`src/rtl/sem_mailbox_pkg.sv`:
```
// Shared defaults and helpers for the multi-channel semaphore mailbox.
package sem_mailbox_pkg;

  localparam int unsigned DEF_DATA_WIDTH = 8;
  localparam int unsigned DEF_DEPTH      = 4;
  localparam int unsigned DEF_NUM_CH     = 2;

  typedef struct packed {
    logic overflow;
    logic underflow;
  } err_flags_t;

  function automatic int unsigned ch_width(input int unsigned n);
    return (n > 1) ? $clog2(n) : 1;
  endfunction

endpackage

```
`src/rtl/sem_mailbox_if.sv`:
```
// Semaphore bus between CPU cores and the mailbox; master = cores, slave = mailbox.
interface sem_mailbox_if
  import sem_mailbox_pkg::*;
#(
  parameter int unsigned DATA_WIDTH = DEF_DATA_WIDTH,
  parameter int unsigned NUM_CH     = DEF_NUM_CH,
  parameter int unsigned CH_W       = ch_width(NUM_CH)
) ();

  logic [DATA_WIDTH-1:0] sem_data_in;
  logic [CH_W-1:0]       sem_ch_in;
  logic                  sem_data_valid_in;
  logic                  sem_data_ready;
  logic                  sem_data_read;
  logic [CH_W-1:0]       sem_ch_read;
  logic [DATA_WIDTH-1:0] sem_data_out;
  logic                  sem_data_valid_out;
  logic [NUM_CH-1:0]     sem_data_empty;
  logic [NUM_CH-1:0]     sem_data_full;
  logic                  sem_overflow;
  logic                  sem_underflow;
  logic                  sem_err_clr;

  modport master (
    output sem_data_in, sem_ch_in, sem_data_valid_in, sem_data_read,
           sem_ch_read, sem_err_clr,
    input  sem_data_ready, sem_data_out, sem_data_valid_out, sem_data_empty,
           sem_data_full, sem_overflow, sem_underflow
  );

  modport slave (
    input  sem_data_in, sem_ch_in, sem_data_valid_in, sem_data_read,
           sem_ch_read, sem_err_clr,
    output sem_data_ready, sem_data_out, sem_data_valid_out, sem_data_empty,
           sem_data_full, sem_overflow, sem_underflow
  );

endinterface

```
`src/rtl/sem_mailbox_ch_fifo.sv`:
```
// Single-channel FIFO: storage, wrapping pointers and occupancy count.
module sem_ch_fifo #(
  parameter int unsigned DATA_WIDTH = 8,
  parameter int unsigned DEPTH      = 4
) (
  input  logic                  clk,
  input  logic                  rst,
  input  logic                  push,
  input  logic                  pop,
  input  logic [DATA_WIDTH-1:0] wdata,
  output logic [DATA_WIDTH-1:0] rdata,
  output logic                  empty,
  output logic                  full
);

  localparam int unsigned PW = $clog2(DEPTH);

  logic [PW-1:0]         wr_ptr;
  logic [PW-1:0]         rd_ptr;
  logic [PW:0]           count;
  logic [DATA_WIDTH-1:0] mem [DEPTH];

  always_ff @(posedge clk or negedge rst) begin
    if (!rst) begin
      wr_ptr <= '0;
      rd_ptr <= '0;
      count  <= '0;
    end else begin
      if (push) wr_ptr <= wr_ptr + 1'b1;
      if (pop)  rd_ptr <= rd_ptr + 1'b1;
      case ({push, pop})
        2'b10:   count <= count + 1'b1;
        2'b01:   count <= count - 1'b1;
        default: count <= count;
      endcase
    end
  end

  // Storage is not reset; contents are only observable through valid pointers.
  always_ff @(posedge clk) begin
    if (push) mem[wr_ptr] <= wdata;
  end

  assign rdata = mem[rd_ptr];
  assign empty = (count == '0);
  assign full  = (count == (PW+1)'(DEPTH));

endmodule

```
`src/rtl/sem_mailbox.sv`:
```
// Multi-channel semaphore mailbox: channel decode, read mux, output register, sticky errors.
module sem_mailbox
  import sem_mailbox_pkg::*;
#(
  parameter int unsigned DATA_WIDTH = DEF_DATA_WIDTH,
  parameter int unsigned DEPTH      = DEF_DEPTH,
  parameter int unsigned NUM_CH     = DEF_NUM_CH
) (
  input logic         clk,
  input logic         rst,
  sem_mailbox_if.slave bus
);

  localparam int unsigned CH_W  = ch_width(NUM_CH);
  localparam int unsigned SLOTS = 2 ** CH_W;

  // Unpopulated select codes read as full+empty, so out-of-range requests
  // are rejected by the same logic that rejects full/empty channels.
  logic [SLOTS-1:0]      empty_pad;
  logic [SLOTS-1:0]      full_pad;
  logic [DATA_WIDTH-1:0] ch_rdata [SLOTS];

  logic                  wr_ok, wr_rej, rd_ok, rd_rej;
  logic [DATA_WIDTH-1:0] data_q;
  logic                  valid_q;
  err_flags_t            err_q;

  assign bus.sem_data_ready = !full_pad[bus.sem_ch_in];

  assign wr_ok  = bus.sem_data_valid_in && bus.sem_data_ready;
  assign wr_rej = bus.sem_data_valid_in && !bus.sem_data_ready;
  assign rd_ok  = bus.sem_data_read && !empty_pad[bus.sem_ch_read];
  assign rd_rej = bus.sem_data_read && empty_pad[bus.sem_ch_read];

  for (genvar i = 0; i < SLOTS; i++) begin : g_ch
    if (i < NUM_CH) begin : g_fifo
      sem_ch_fifo #(
        .DATA_WIDTH (DATA_WIDTH),
        .DEPTH      (DEPTH)
      ) u_fifo (
        .clk   (clk),
        .rst   (rst),
        .push  (wr_ok && (bus.sem_ch_in == CH_W'(i))),
        .pop   (rd_ok && (bus.sem_ch_read == CH_W'(i))),
        .wdata (bus.sem_data_in),
        .rdata (ch_rdata[i]),
        .empty (empty_pad[i]),
        .full  (full_pad[i])
      );
    end else begin : g_unused
      assign ch_rdata[i]  = '0;
      assign empty_pad[i] = 1'b1;
      assign full_pad[i]  = 1'b1;
    end
  end

  always_ff @(posedge clk or negedge rst) begin
    if (!rst) begin
      data_q  <= '0;
      valid_q <= 1'b0;
      err_q   <= '0;
    end else begin
      valid_q <= rd_ok;
      if (rd_ok) data_q <= ch_rdata[bus.sem_ch_read];
      err_q.overflow  <= wr_rej || (err_q.overflow  && !bus.sem_err_clr);
      err_q.underflow <= rd_rej || (err_q.underflow && !bus.sem_err_clr);
    end
  end

  assign bus.sem_data_out       = data_q;
  assign bus.sem_data_valid_out = valid_q;
  assign bus.sem_data_empty     = empty_pad[NUM_CH-1:0];
  assign bus.sem_data_full      = full_pad[NUM_CH-1:0];
  assign bus.sem_overflow       = err_q.overflow;
  assign bus.sem_underflow      = err_q.underflow;

endmodule
```
`src/flat_wrapper.sv`:
```
// flat-port wrapper written by rule: the top's interface ports become plain ports
module sem_mailbox_flat import sem_mailbox_pkg::*;
#(
  parameter int unsigned DATA_WIDTH = DEF_DATA_WIDTH,
  parameter int unsigned DEPTH      = DEF_DEPTH,
  parameter int unsigned NUM_CH     = DEF_NUM_CH
)
  (clk, rst, bus_sem_data_in, bus_sem_ch_in, bus_sem_data_valid_in, bus_sem_data_read, bus_sem_ch_read, bus_sem_err_clr, bus_sem_data_ready, bus_sem_data_out, bus_sem_data_valid_out, bus_sem_data_empty, bus_sem_data_full, bus_sem_overflow, bus_sem_underflow);
  sem_mailbox_if #(.DATA_WIDTH(DATA_WIDTH), .NUM_CH(NUM_CH)) bus_i ();
  input logic clk;
  input logic rst;
  input wire logic [$bits(bus_i.sem_data_in)-1:0] bus_sem_data_in;
  input wire logic [$bits(bus_i.sem_ch_in)-1:0] bus_sem_ch_in;
  input wire logic [$bits(bus_i.sem_data_valid_in)-1:0] bus_sem_data_valid_in;
  input wire logic [$bits(bus_i.sem_data_read)-1:0] bus_sem_data_read;
  input wire logic [$bits(bus_i.sem_ch_read)-1:0] bus_sem_ch_read;
  input wire logic [$bits(bus_i.sem_err_clr)-1:0] bus_sem_err_clr;
  output wire logic [$bits(bus_i.sem_data_ready)-1:0] bus_sem_data_ready;
  output wire logic [$bits(bus_i.sem_data_out)-1:0] bus_sem_data_out;
  output wire logic [$bits(bus_i.sem_data_valid_out)-1:0] bus_sem_data_valid_out;
  output wire logic [$bits(bus_i.sem_data_empty)-1:0] bus_sem_data_empty;
  output wire logic [$bits(bus_i.sem_data_full)-1:0] bus_sem_data_full;
  output wire logic [$bits(bus_i.sem_overflow)-1:0] bus_sem_overflow;
  output wire logic [$bits(bus_i.sem_underflow)-1:0] bus_sem_underflow;
  assign bus_i.sem_data_in = bus_sem_data_in;
  assign bus_i.sem_ch_in = bus_sem_ch_in;
  assign bus_i.sem_data_valid_in = bus_sem_data_valid_in;
  assign bus_i.sem_data_read = bus_sem_data_read;
  assign bus_i.sem_ch_read = bus_sem_ch_read;
  assign bus_i.sem_err_clr = bus_sem_err_clr;
  assign bus_sem_data_ready = bus_i.sem_data_ready;
  assign bus_sem_data_out = bus_i.sem_data_out;
  assign bus_sem_data_valid_out = bus_i.sem_data_valid_out;
  assign bus_sem_data_empty = bus_i.sem_data_empty;
  assign bus_sem_data_full = bus_i.sem_data_full;
  assign bus_sem_overflow = bus_i.sem_overflow;
  assign bus_sem_underflow = bus_i.sem_underflow;
  sem_mailbox #(.DATA_WIDTH(DATA_WIDTH), .DEPTH(DEPTH), .NUM_CH(NUM_CH)) u_core (.clk(clk), .rst(rst), .bus(bus_i));
endmodule
```
`config.mk`:
```
export PLATFORM = asap7
export DESIGN_NAME = sem_mailbox_flat
export DESIGN_NICKNAME = d
export VERILOG_FILES = /design/src/rtl/sem_mailbox_pkg.sv /design/src/rtl/sem_mailbox_if.sv /design/src/rtl/sem_mailbox_ch_fifo.sv /design/src/rtl/sem_mailbox.sv /design/src/flat_wrapper.sv
export SDC_FILE = /design/constraint.sdc
export NUM_CORES = 1
export LEC_CHECK = 0
export BUFFER_PORTS_ARGS = -buffer_cell BUFx2_ASAP7_75t_R
export CAP_MARGIN = 20
export CORE_ASPECT_RATIO = 1.75
export CORE_UTILIZATION = 31
export CORNER = WC
export CTS_CLUSTER_DIAMETER = 50
export DETAILED_ROUTE_END_ITERATION = 8
export MAX_ROUTING_LAYER = M5
export PLACE_DENSITY_LB_ADDON = 0.3
export SYNTH_ARGS = -nofsm -noshare
export SYNTH_HDL_FRONTEND = slang
export SYNTH_SLANG_ARGS = --single-unit
```
`constraint.sdc`:
```
# times in ps, capacitances in fF
create_clock -name clk -period 820 [get_ports clk]
set_input_delay 164 -clock clk [delete_from_list [all_inputs] [get_ports clk]]
set_output_delay 164 -clock clk [all_outputs]
set_load 2 [all_outputs]
```
Word level (Yosys, flattened, before mapping)

Memories as Yosys holds them, arrays and structs flattened.
Cells that the tools add are included.

Bitwise operators: 3
$add $sub $neg: 8
Reduce and logical (&&, ||, !) cells: 19
Mux-type cells: 13
Magnitude comparators: 3
Equal/unequal tests: 6

Operator list:

| cell                | count |
|---|---|
| $mux 8              | 3 |
| $pmux 3 s2          | 2 |
| $logic_and 1x1->1   | 10 |
| $add 2x1->2 const B | 4 |
| $mux 1              | 8 |
| $add 3x1->3 const B | 2 |
| $eq 3x3->1 const B  | 2 |
| $logic_not 3->1     | 2 |
| $sub 3x1->3 const B | 2 |
| $eq 2x1->1 const B  | 2 |
| $eq 2x2->1 const B  | 2 |
| $lt 1x2->1 const B  | 2 |
| $reduce_bool 2->1   | 2 |
| $logic_not 1->1     | 3 |
| $ge 2x2->1 const B  | 1 |
| $logic_or 1x1->1    | 2 |
| $not 1->1           | 2 |
| $not 1->2           | 1 |

Input bits: 15
Bits in registers: 25
Memory bits (writable): 64
Output and inout bits: 16
Memories kept: 2

Memory list:

| memory                           | words | width | rd ports | clocked after Yosys merged registers in | write ports | RTL line                  | source |
|---|---|---|---|---|---|---|---|
| u_core.g_ch[0].g_fifo.u_fifo.mem | 4     | 8     | 1        | 0                                       | 1           | sem_mailbox_ch_fifo.sv:21 | `logic [DATA_WIDTH-1:0] mem [DEPTH];` |
| u_core.g_ch[1].g_fifo.u_fifo.mem | 4     | 8     | 1        | 0                                       | 1           | sem_mailbox_ch_fifo.sv:21 |  |

Depth between registers and ports, before layout

Gate-level depths: netlist (run 1).

Depth in word-level cells: 8
Gate-level depth with buffers: 8

Hierarchy

Synthesis (run 1) repeated with hierarchy kept, for this count alone.

Cells, all modules: 485
Area, all modules: 63.962 um2

By module, submodules not included:

| module                                     | times used | cells each | area an instance (um2) |
|---|---|---|---|
| sem_ch_fifo (u_core.g_ch[0].g_fifo.u_fifo) | 1          | 204        | 27.279 |
| sem_ch_fifo (u_core.g_ch[1].g_fifo.u_fifo) | 1          | 204        | 27.265 |
| sem_mailbox                                | 1          | 77         | 9.419 |

Worst setup path after synthesis (run 1)

OpenSTA, ideal clock, no wires.

Kind: in2reg
Start point: in bus_sem_ch_read
End point: reg u_core.data_q[0], in the netlist u_core.bus.sem_data_out[0]
Arrival time: 394.2 ps
Setup time: 33.0 ps
Cell stages on the path: 5
Setup slack: 392.8 ps
Cell sequence: INVx1 AND3x1 OA222x2 AO32x1 BUFx3

Cells in the longest elaborated chain, start to end: 4
Elaborated cells between the ends (all ways): 8
Classes of those cells: 5 x mux; 1 x bitwise; 2 x reduce/logical

Ends and longest elaborated chain:

| item                                                                     | RTL line                             | source |
|---|---|---|
| from (decl)                                                              | flat_wrapper.sv:16                   | `input wire logic [$bits(bus_i.sem_ch_read)-1:0] bus_sem_ch_read;` |
| $not 1->2 (implied by the code) / $mux 1 (equally long branches)         | sem_mailbox.sv:64, sem_mailbox.sv:32 |  |
| $mux 8 (implied by the code) / $mux 1 (equally long branches)            | sem_mailbox.sv:64, sem_mailbox.sv:32 |  |
| $mux 8 (implied by the code) / $logic_not 1->1 (equally long branches)   | sem_mailbox.sv:64, sem_mailbox.sv:32 |  |
| $mux 8 (implied by the code) / $logic_and 1x1->1 (equally long branches) | sem_mailbox.sv:64, sem_mailbox.sv:32 |  |
| to (signal assigned)                                                     | sem_mailbox.sv:64                    | `if (rd_ok) data_q <= ch_rdata[bus.sem_ch_read];` |
| to (decl)                                                                | sem_mailbox.sv:24                    | `logic [DATA_WIDTH-1:0] data_q;` |

Several ways; a longest one is shown, not always the timed one. The select of a mux whose other input is x is not followed.
A chain may end at the register's enable or synchronous reset.

Final worst setup path (run 1)

Start point: reg u_core.g_ch[1].g_fifo.u_fifo.count[1]
End point: out bus_sem_data_ready

Cells in the longest elaborated chain, start to end: 4

Ends and longest elaborated chain:

| item                                      | RTL line                  | source |
|---|---|---|
| from (decl)                               | sem_mailbox_ch_fifo.sv:20 | `logic [PW:0] count;` |
| from (signal assigned)                    | sem_mailbox_ch_fifo.sv:32 | `2'b10: count <= count + 1'b1;` |
| from (signal assigned)                    | sem_mailbox_ch_fifo.sv:33 | `2'b01: count <= count - 1'b1;` |
| from (signal assigned)                    | sem_mailbox_ch_fifo.sv:34 | `default: count <= count;` |
| $eq 3x3->1                                | sem_mailbox_ch_fifo.sv:46 | `assign full = (count == (PW+1)'(DEPTH));` |
| $mux 1 (implied by the code) (2 in a row) | sem_mailbox.sv:28         | `assign bus.sem_data_ready = !full_pad[bus.sem_ch_in];` |
| $logic_not 1->1                           | sem_mailbox.sv:28         |  |
| to (decl)                                 | flat_wrapper.sv:18        | `output wire logic [$bits(bus_i.sem_data_ready)-1:0] bus_sem_data_ready;` |

No other way between the ends. The select of a mux whose other input is x is not followed.

==> metrics.txt, run 1 <==
DRC errors left 0; placed wire-length estimate 1050 µm; Cells after Synth 510; WS Path Type reg2out; Core Box Area 207 µm²; Final Total Pwr 0.505 mW; antenna-violating nets left 0; clk slew on worst S/H paths 39 ps; reg2reg setup slack 344 ps; DR iter-0 viols 110; post-synthesis cell area 65.6 µm²; # hold bufs at CTS 0; outcome finished clean; Max FO, Critical Path 5; minimum clock period 552 ps; Clock Tree Root BUFx4; WL per Instance 2.03 µm; largest net degree at the start of global routing 35; hold path depth 2; Vias/cell 6.39; post-route design area 71.2 µm²; die span in y 21.2 µm; Ports 31; grt ovf 0; Layout Skew 7.35 ps; DIE WIDTH 13.0 µm; Max-Cap Viols 0; RePlAce Congestion 0.612; Pins Over Slew Limit 0; final hold vios 0; RSZ-0062 raised after global routing false; CTS Buf Count 9; GRT Resource Usage Total 8.12%; # fillers 1011; clock sinks 89; Synth top area share 28.5%; normalized max-slew margin 28.7%; Max Fclk 1.81 GHz; via count 4351; cell count after placement 665; sequential area share after synthesis 42.9%; Yosys top cell by area DFFHQNx1; nets 551; maximum vdd drop 1390 µV; Lkg Pwr 691 nW; Power Density 7100 nW/µm²; H-tree levels 3; Area contributors post-synth DFFHQNx1 (28%), DFFASRHQNx1 (14%), AO21x1 (8.1%); non-filler instance count after layout 681; Site Rows 70; DR pass1 iterations 4; die area 276 µm²; postcts setup bufs 0; first-pass GRT wire length 2140 µm; Setup TNS Final 0 ps; Layout area overhead 8.52%; routed wire length 1380 µm; post_cts resized 0; Avg Inst Size Synth 0.129 µm²; antenna cells 0; Synth Register Bits 89; vias in the first global route 4235; hold slack final 77.3 ps; Final Cycle Share 67.4%; pre-CTS setup slack 303 ps; crit end category output pin; final worst slack 268 ps; Post-DP Area 69.4 µm²; Clock Tree Buf Depth 2; CP Launch Type flip-flop; Worst Reg-to-Reg Cells 4; critical path required time 656 ps; Synth async-reset ratio 28.1%; Port Buffers 30; Distinct cells, synth 38; Initial Util 31.6%; CTS tree done; ys flop type DFFHQNx1; Final setup viols 0; fin util 34.3%; Tightest Hold Check Type in2reg; Arr. time, crit path 388 ps; Slew @ Worst Pin 228 ps; Worst-Skew Late Latency 97 ps; share of layout cells above drive strength 1 24.8%; total number of yosys warnings 1
cells in the final DEF (no fill, tap or decap), types with 6 or more instances in the layout:
master	n
DFFASRHQNx1	25
NOR2x1	8
DFFHQNx1	64
INVx1	90
XNOR2x2	11
AND2x2	13
OA21x2	19
OR3x1	13
AND4x1	25
OR2x2	6
BUFx4	9
OA211x2	23
AO21x1	61
AO32x1	10
TIEHIx1	25
OR4x1	14
AND3x1	29
NAND2x1	28
BUFx2	35
power breakdown:
group	total, mW	internal, mW	leakage [nW]	switching (mW)
Sequential	0.220	0.188	253	0.0323
Combinational	0.222	0.110	407	0.112
Clock	0.0624	0.0276	30.2	0.0347
path summary, 6_finish.rpt:
kind	startpoint	endpoint
max	u_core.g_ch[1].g_fifo.u_fifo.count[1]$_DFFE_PN0P_	bus_sem_data_ready
min	bus_sem_err_clr	u_core.bus.sem_overflow$_DFF_PN0_
max reg2reg	u_core.g_ch[0].g_fifo.u_fifo.count[0]$_DFFE_PN0P_	u_core.g_ch[0].g_fifo.u_fifo.mem[3][0]$_DFFE_PP_
min reg2reg	u_core.bus.sem_overflow$_DFF_PN0_	u_core.bus.sem_overflow$_DFF_PN0_
max in group asynchronous	rst	u_core.bus.sem_data_out[3]$_DFFE_PN0P_
min in group asynchronous	rst	u_core.bus.sem_underflow$_DFF_PN0_
worst max-delay path, cell delays in order (launching register included):
cell and delay [ps]:
DFFASRHQNx1 122, NAND2x1 60, NOR2x1 39, AOI21x1 31, BUFx2 39
kinds of logic after synthesis:
kind of cell	share of synthesized area, %
buffers and inverters	12.1
other	0.0667
AND/OR/NAND/NOR	20.6
AO/OA/AOI/OAI	21.1
XOR/XNOR	3.22
flip-flops	42.9
area by class of cell:
type	count	area (µm²)	area share (%)
tie	25	1.09	1.54
multi-input combinational	285	29.5	41.4
clock buffer	14	1.59	2.23
sequential	89	28.1	39.5
timing repair buffer	35	2.55	3.59
inverter	91	4.02	5.66
clock inverter	2	0.204	0.287
tap	140	4.08	5.74
flip-flops by register name (all words and copies together), names as in the netlist:
register                          flops
u_core.g_ch.g_fifo.u_fifo.mem        64
u_core.bus.sem_data_out               8
u_core.g_ch.g_fifo.u_fifo.count       6
u_core.g_ch.g_fifo.u_fifo.rd_ptr      4
u_core.g_ch.g_fifo.u_fifo.wr_ptr      4
u_core.bus.sem_data_valid_out         1
u_core.bus.sem_overflow               1
u_core.bus.sem_underflow              1
synth_stat cells, types with 2 or more instances:
| cell | number |
|---|---|
| BUFx6f | 3 |
| AND3x1 | 29 |
| NAND2x1 | 28 |
| OA211x2 | 23 |
| AO21x1 | 61 |
| DFFASRHQNx1 | 25 |
| BUFx3 | 13 |
| BUFx4f | 2 |
| OR3x1 | 13 |
| AO32x1 | 10 |
| OR2x2 | 6 |
| OA21x2 | 19 |
| AOI21x1 | 4 |
| OR4x1 | 14 |
| NOR2x1 | 8 |
| XNOR2x1 | 2 |
| AND4x1 | 25 |
| BUFx2 | 25 |
| AND2x2 | 13 |
| INVx1 | 90 |
| AOI221x1 | 4 |
| DFFHQNx1 | 64 |
| OA222x2 | 4 |
| XNOR2x2 | 11 |
layer usage:
metal  up-vias  GRT usage (%)  wire length [µm]
M7           -              -                 0
M6           0              -                 0
M5           0           2.50                54
M4          36           1.17                53
M3         145           14.6               810
M2        2428           11.7               464
M1        1742              -                 -
No activity file was read; power rests on OpenSTA's default activity.
==> run 2, diff against run 1 <==
Clock period 820 ps to 460 ps, I/O delays scaled along.
==> run 2 against run 1 <==
Net effect:
- core utilization increased by 0.94 points
- first-iteration DRC count is 47% higher
- register-to-register slack lost 300 ps
- cell count is 2.3% higher
- clock-buffer cell count decreased by 1
- setup slack lost 250 ps
- clock skew is 0.16 ps higher
- sequential power grew 74%
- total power is 85% higher
- largest cell class unchanged
==> metrics.txt, run 2 (synthesis gave the netlist of run 1 again) <==
Layout Skew 7.50 ps (+0.155 ps); CP Launch Type flip-flop; WS Path Type reg2out; Power Density 12800 nW/µm² (+80%); Setup TNS Final 0 ps (unchanged); Port Buffers 30 (unchanged); crit end category output pin; Vias/cell 6.34 (-0.70%); DR pass1 iterations 3 (-1); DR iter-0 viols 162 (+47%); most common cell after layout, fill and taps aside INVx1; grt ovf 0 (unchanged); Lkg Pwr 723 nW (+4.6%); die span in y 21.2 µm (unchanged); WL per Instance 2.02 µm (-0.39%); Final Cycle Share 95.6%; RR Startpoint u_core.g_ch[0].g_fifo.u_fifo.count[0]$_DFFE_PN0P_; RePlAce Congestion 0.605 (-1.1%); antenna cells 0 (unchanged); Max Fclk 2.27 GHz; GRT Resource Usage Total 8.36% (+0.23 points); Core Box Area 207 µm² (unchanged); share of layout cells above drive strength 1 27.1% (+2.3 points); GRT M4 Usage 0.821% (-0.35 points); reg2reg setup slack 46 ps (-297 ps); routed wire length 1410 µm (+2.0%); via count 4422 (+1.6%); normalized max-slew margin 41.7% (+13 points); clock sinks 89 (unchanged); GRT M2 Usage 11.8% (+0.15 points); placed wire-length estimate 1060 µm (+0.61%); Layout area overhead 11.5%; R2R Path End u_core.g_ch[0].g_fifo.u_fifo.mem[1][5]$_DFFE_PP_; Initial Util 31.6% (unchanged); Slew @ Worst Pin 187 ps (-41.6 ps); vias in the first global route 4336 (+2.4%); critical path required time 368 ps (-288 ps); GRT M3 Usage 15.4% (+0.82 points); register area 28.1 µm² (unchanged); Reg with most FFs u_core.g_ch.g_fifo.u_fifo.mem; most frequent cells in the layout INVx1 (90), DFFHQNx1 (64), AO21x1 (61), BUFx2 (48), AND3x1 (29); antenna-violating nets left 0 (unchanged); Max FO, Critical Path 4 (-1); Multi-input gate area 29.5 µm² (+0.20%); Worst Reg-to-Reg Cells 6 (+2); H-tree levels 3 (unchanged); outcome finished clean; minimum clock period 440 ps; Ports 31 (unchanged); number of flip-flops in the largest register 64 (unchanged); Worst-Skew Late Latency 97 ps (about the same); delay of the slowest cell on the worst path 113 ps (-9 ps); Max-Cap Viols 0 (unchanged); CTS tree done; busiest grt layer M3; clk slew on worst S/H paths 42 ps (+3 ps); pre-CTS setup slack 29.4 ps (-274 ps); CTS Buf Count 9 (unchanged); nets 567 (+2.9%); CP Cell Sequence NAND2x2, NOR2x1, AOI21x1, BUFx2; Tightest Hold Check Type in2async; final worst slack 20.2 ps (-247 ps); final hold vios 0 (unchanged); Clock Tree Buf Depth 2 (unchanged); RSZ-0062 raised after global routing false; Pins Over Slew Limit 0 (unchanged); # fillers 1011 (unchanged); first-pass GRT wire length 2220 µm (+3.7%); die area 276 µm² (unchanged); Clock Tree Root BUFx4; DRC errors left 0 (unchanged); largest net degree at the start of global routing 35 (unchanged); Site Rows 70 (unchanged); Arr. time, crit path 348 ps (-41 ps); maximum vdd drop 2720 µV (+95%); CP max-delay cell DFFASRHQNx1; DIE WIDTH 13.0 µm (unchanged); Final setup viols 0 (unchanged)
[run 2: cell types whose count changed in the layout (fill, tap and decap cells not counted), sizes merged]
cell / previous run / this run
BUF: 49 / 64
CKINVDC: 0 / 1
[run 2: metal layers]
layer | vias up | share of wire [%] | wire, µm
M4 | 39 | 3.5 | 49
M5 | 0 | 3.5 | 49
M1 | 1776 | - | -
M7 | - | 0 | 0
M6 | 0 | 0 | 0
M2 | 2467 | 33 | 471
M3 | 140 | 60 | 839
[run 2: worst max-delay path, delay by kind of cell (launching register included)]
kind	cells	cell delay, ps
buffers and inverters	1	39
flip-flops	1	113
AND/OR/NAND/NOR	2	70
AO/OA/AOI/OAI	1	30
[run 2: report_power, final]
group          internal (mW)  switching, mW  total (mW)
registers              0.335         0.0480       0.383
clock network         0.0684         0.0653       0.134
logic                  0.206          0.213       0.419
[run 2: layout make-up]
cell class,instances,area share [%]
well taps,140,5.58
clock inverters,3,0.698
inverters,91,5.50
repair buffers,51,5.19
multi-input cells,285,40.4
flip-flops and latches,89,38.5
clock buffers,13,2.65
tie cells,25,1.50
[run 2: worst max-delay path by stage]
stage,end,startpoint
after floorplan,u_core.bus.sem_data_out[0]$_DFFE_PN0P_,u_core.g_ch[0].g_fifo.u_fifo.count[1]$_DFFE_PN0P_
after global placement,u_core.g_ch[0].g_fifo.u_fifo.rd_ptr[1]$_DFFE_PN0P_,u_core.g_ch[0].g_fifo.u_fifo.count[1]$_DFFE_PN0P_
after detailed placement,u_core.g_ch[0].g_fifo.u_fifo.count[1]$_DFFE_PN0P_,u_core.g_ch[0].g_fifo.u_fifo.count[1]$_DFFE_PN0P_
after CTS,bus_sem_data_ready,u_core.g_ch[1].g_fifo.u_fifo.count[1]$_DFFE_PN0P_
after global routing,bus_sem_data_ready,u_core.g_ch[1].g_fifo.u_fifo.count[1]$_DFFE_PN0P_
final,bus_sem_data_ready,u_core.g_ch[1].g_fifo.u_fifo.count[1]$_DFFE_PN0P_
[run 2: what timing repair did]
action                                  4_1_cts  5_1_grt
resized for setup                             0        1
setup buffers                                 8        2
hold endpoints to repair                      0        1
endpoints found under the setup margin        2        1
pin swaps                                     1        0
hold buffers                                  0        1
[run 2: per-stage QoR]
stage | total power, mW | cells | cell area [µm²] | utilization [%] | hold WS, ps
after floorplan | 0.770 | 534 | 66.6 | - | 63.8
after global placement | 0.792 | 671 | 69.9 | 33.7 | 80.1
after detailed placement | 0.799 | 671 | 69.9 | 33.7 | 81.6
after CTS | 0.936 | 694 | 72.8 | 35.2 | 1.11
after global routing | 0.970 | 697 | 73.1 | 35.3 | 19.9
final | 0.936 | 697 | 73.1 | 35.3 | 21.0
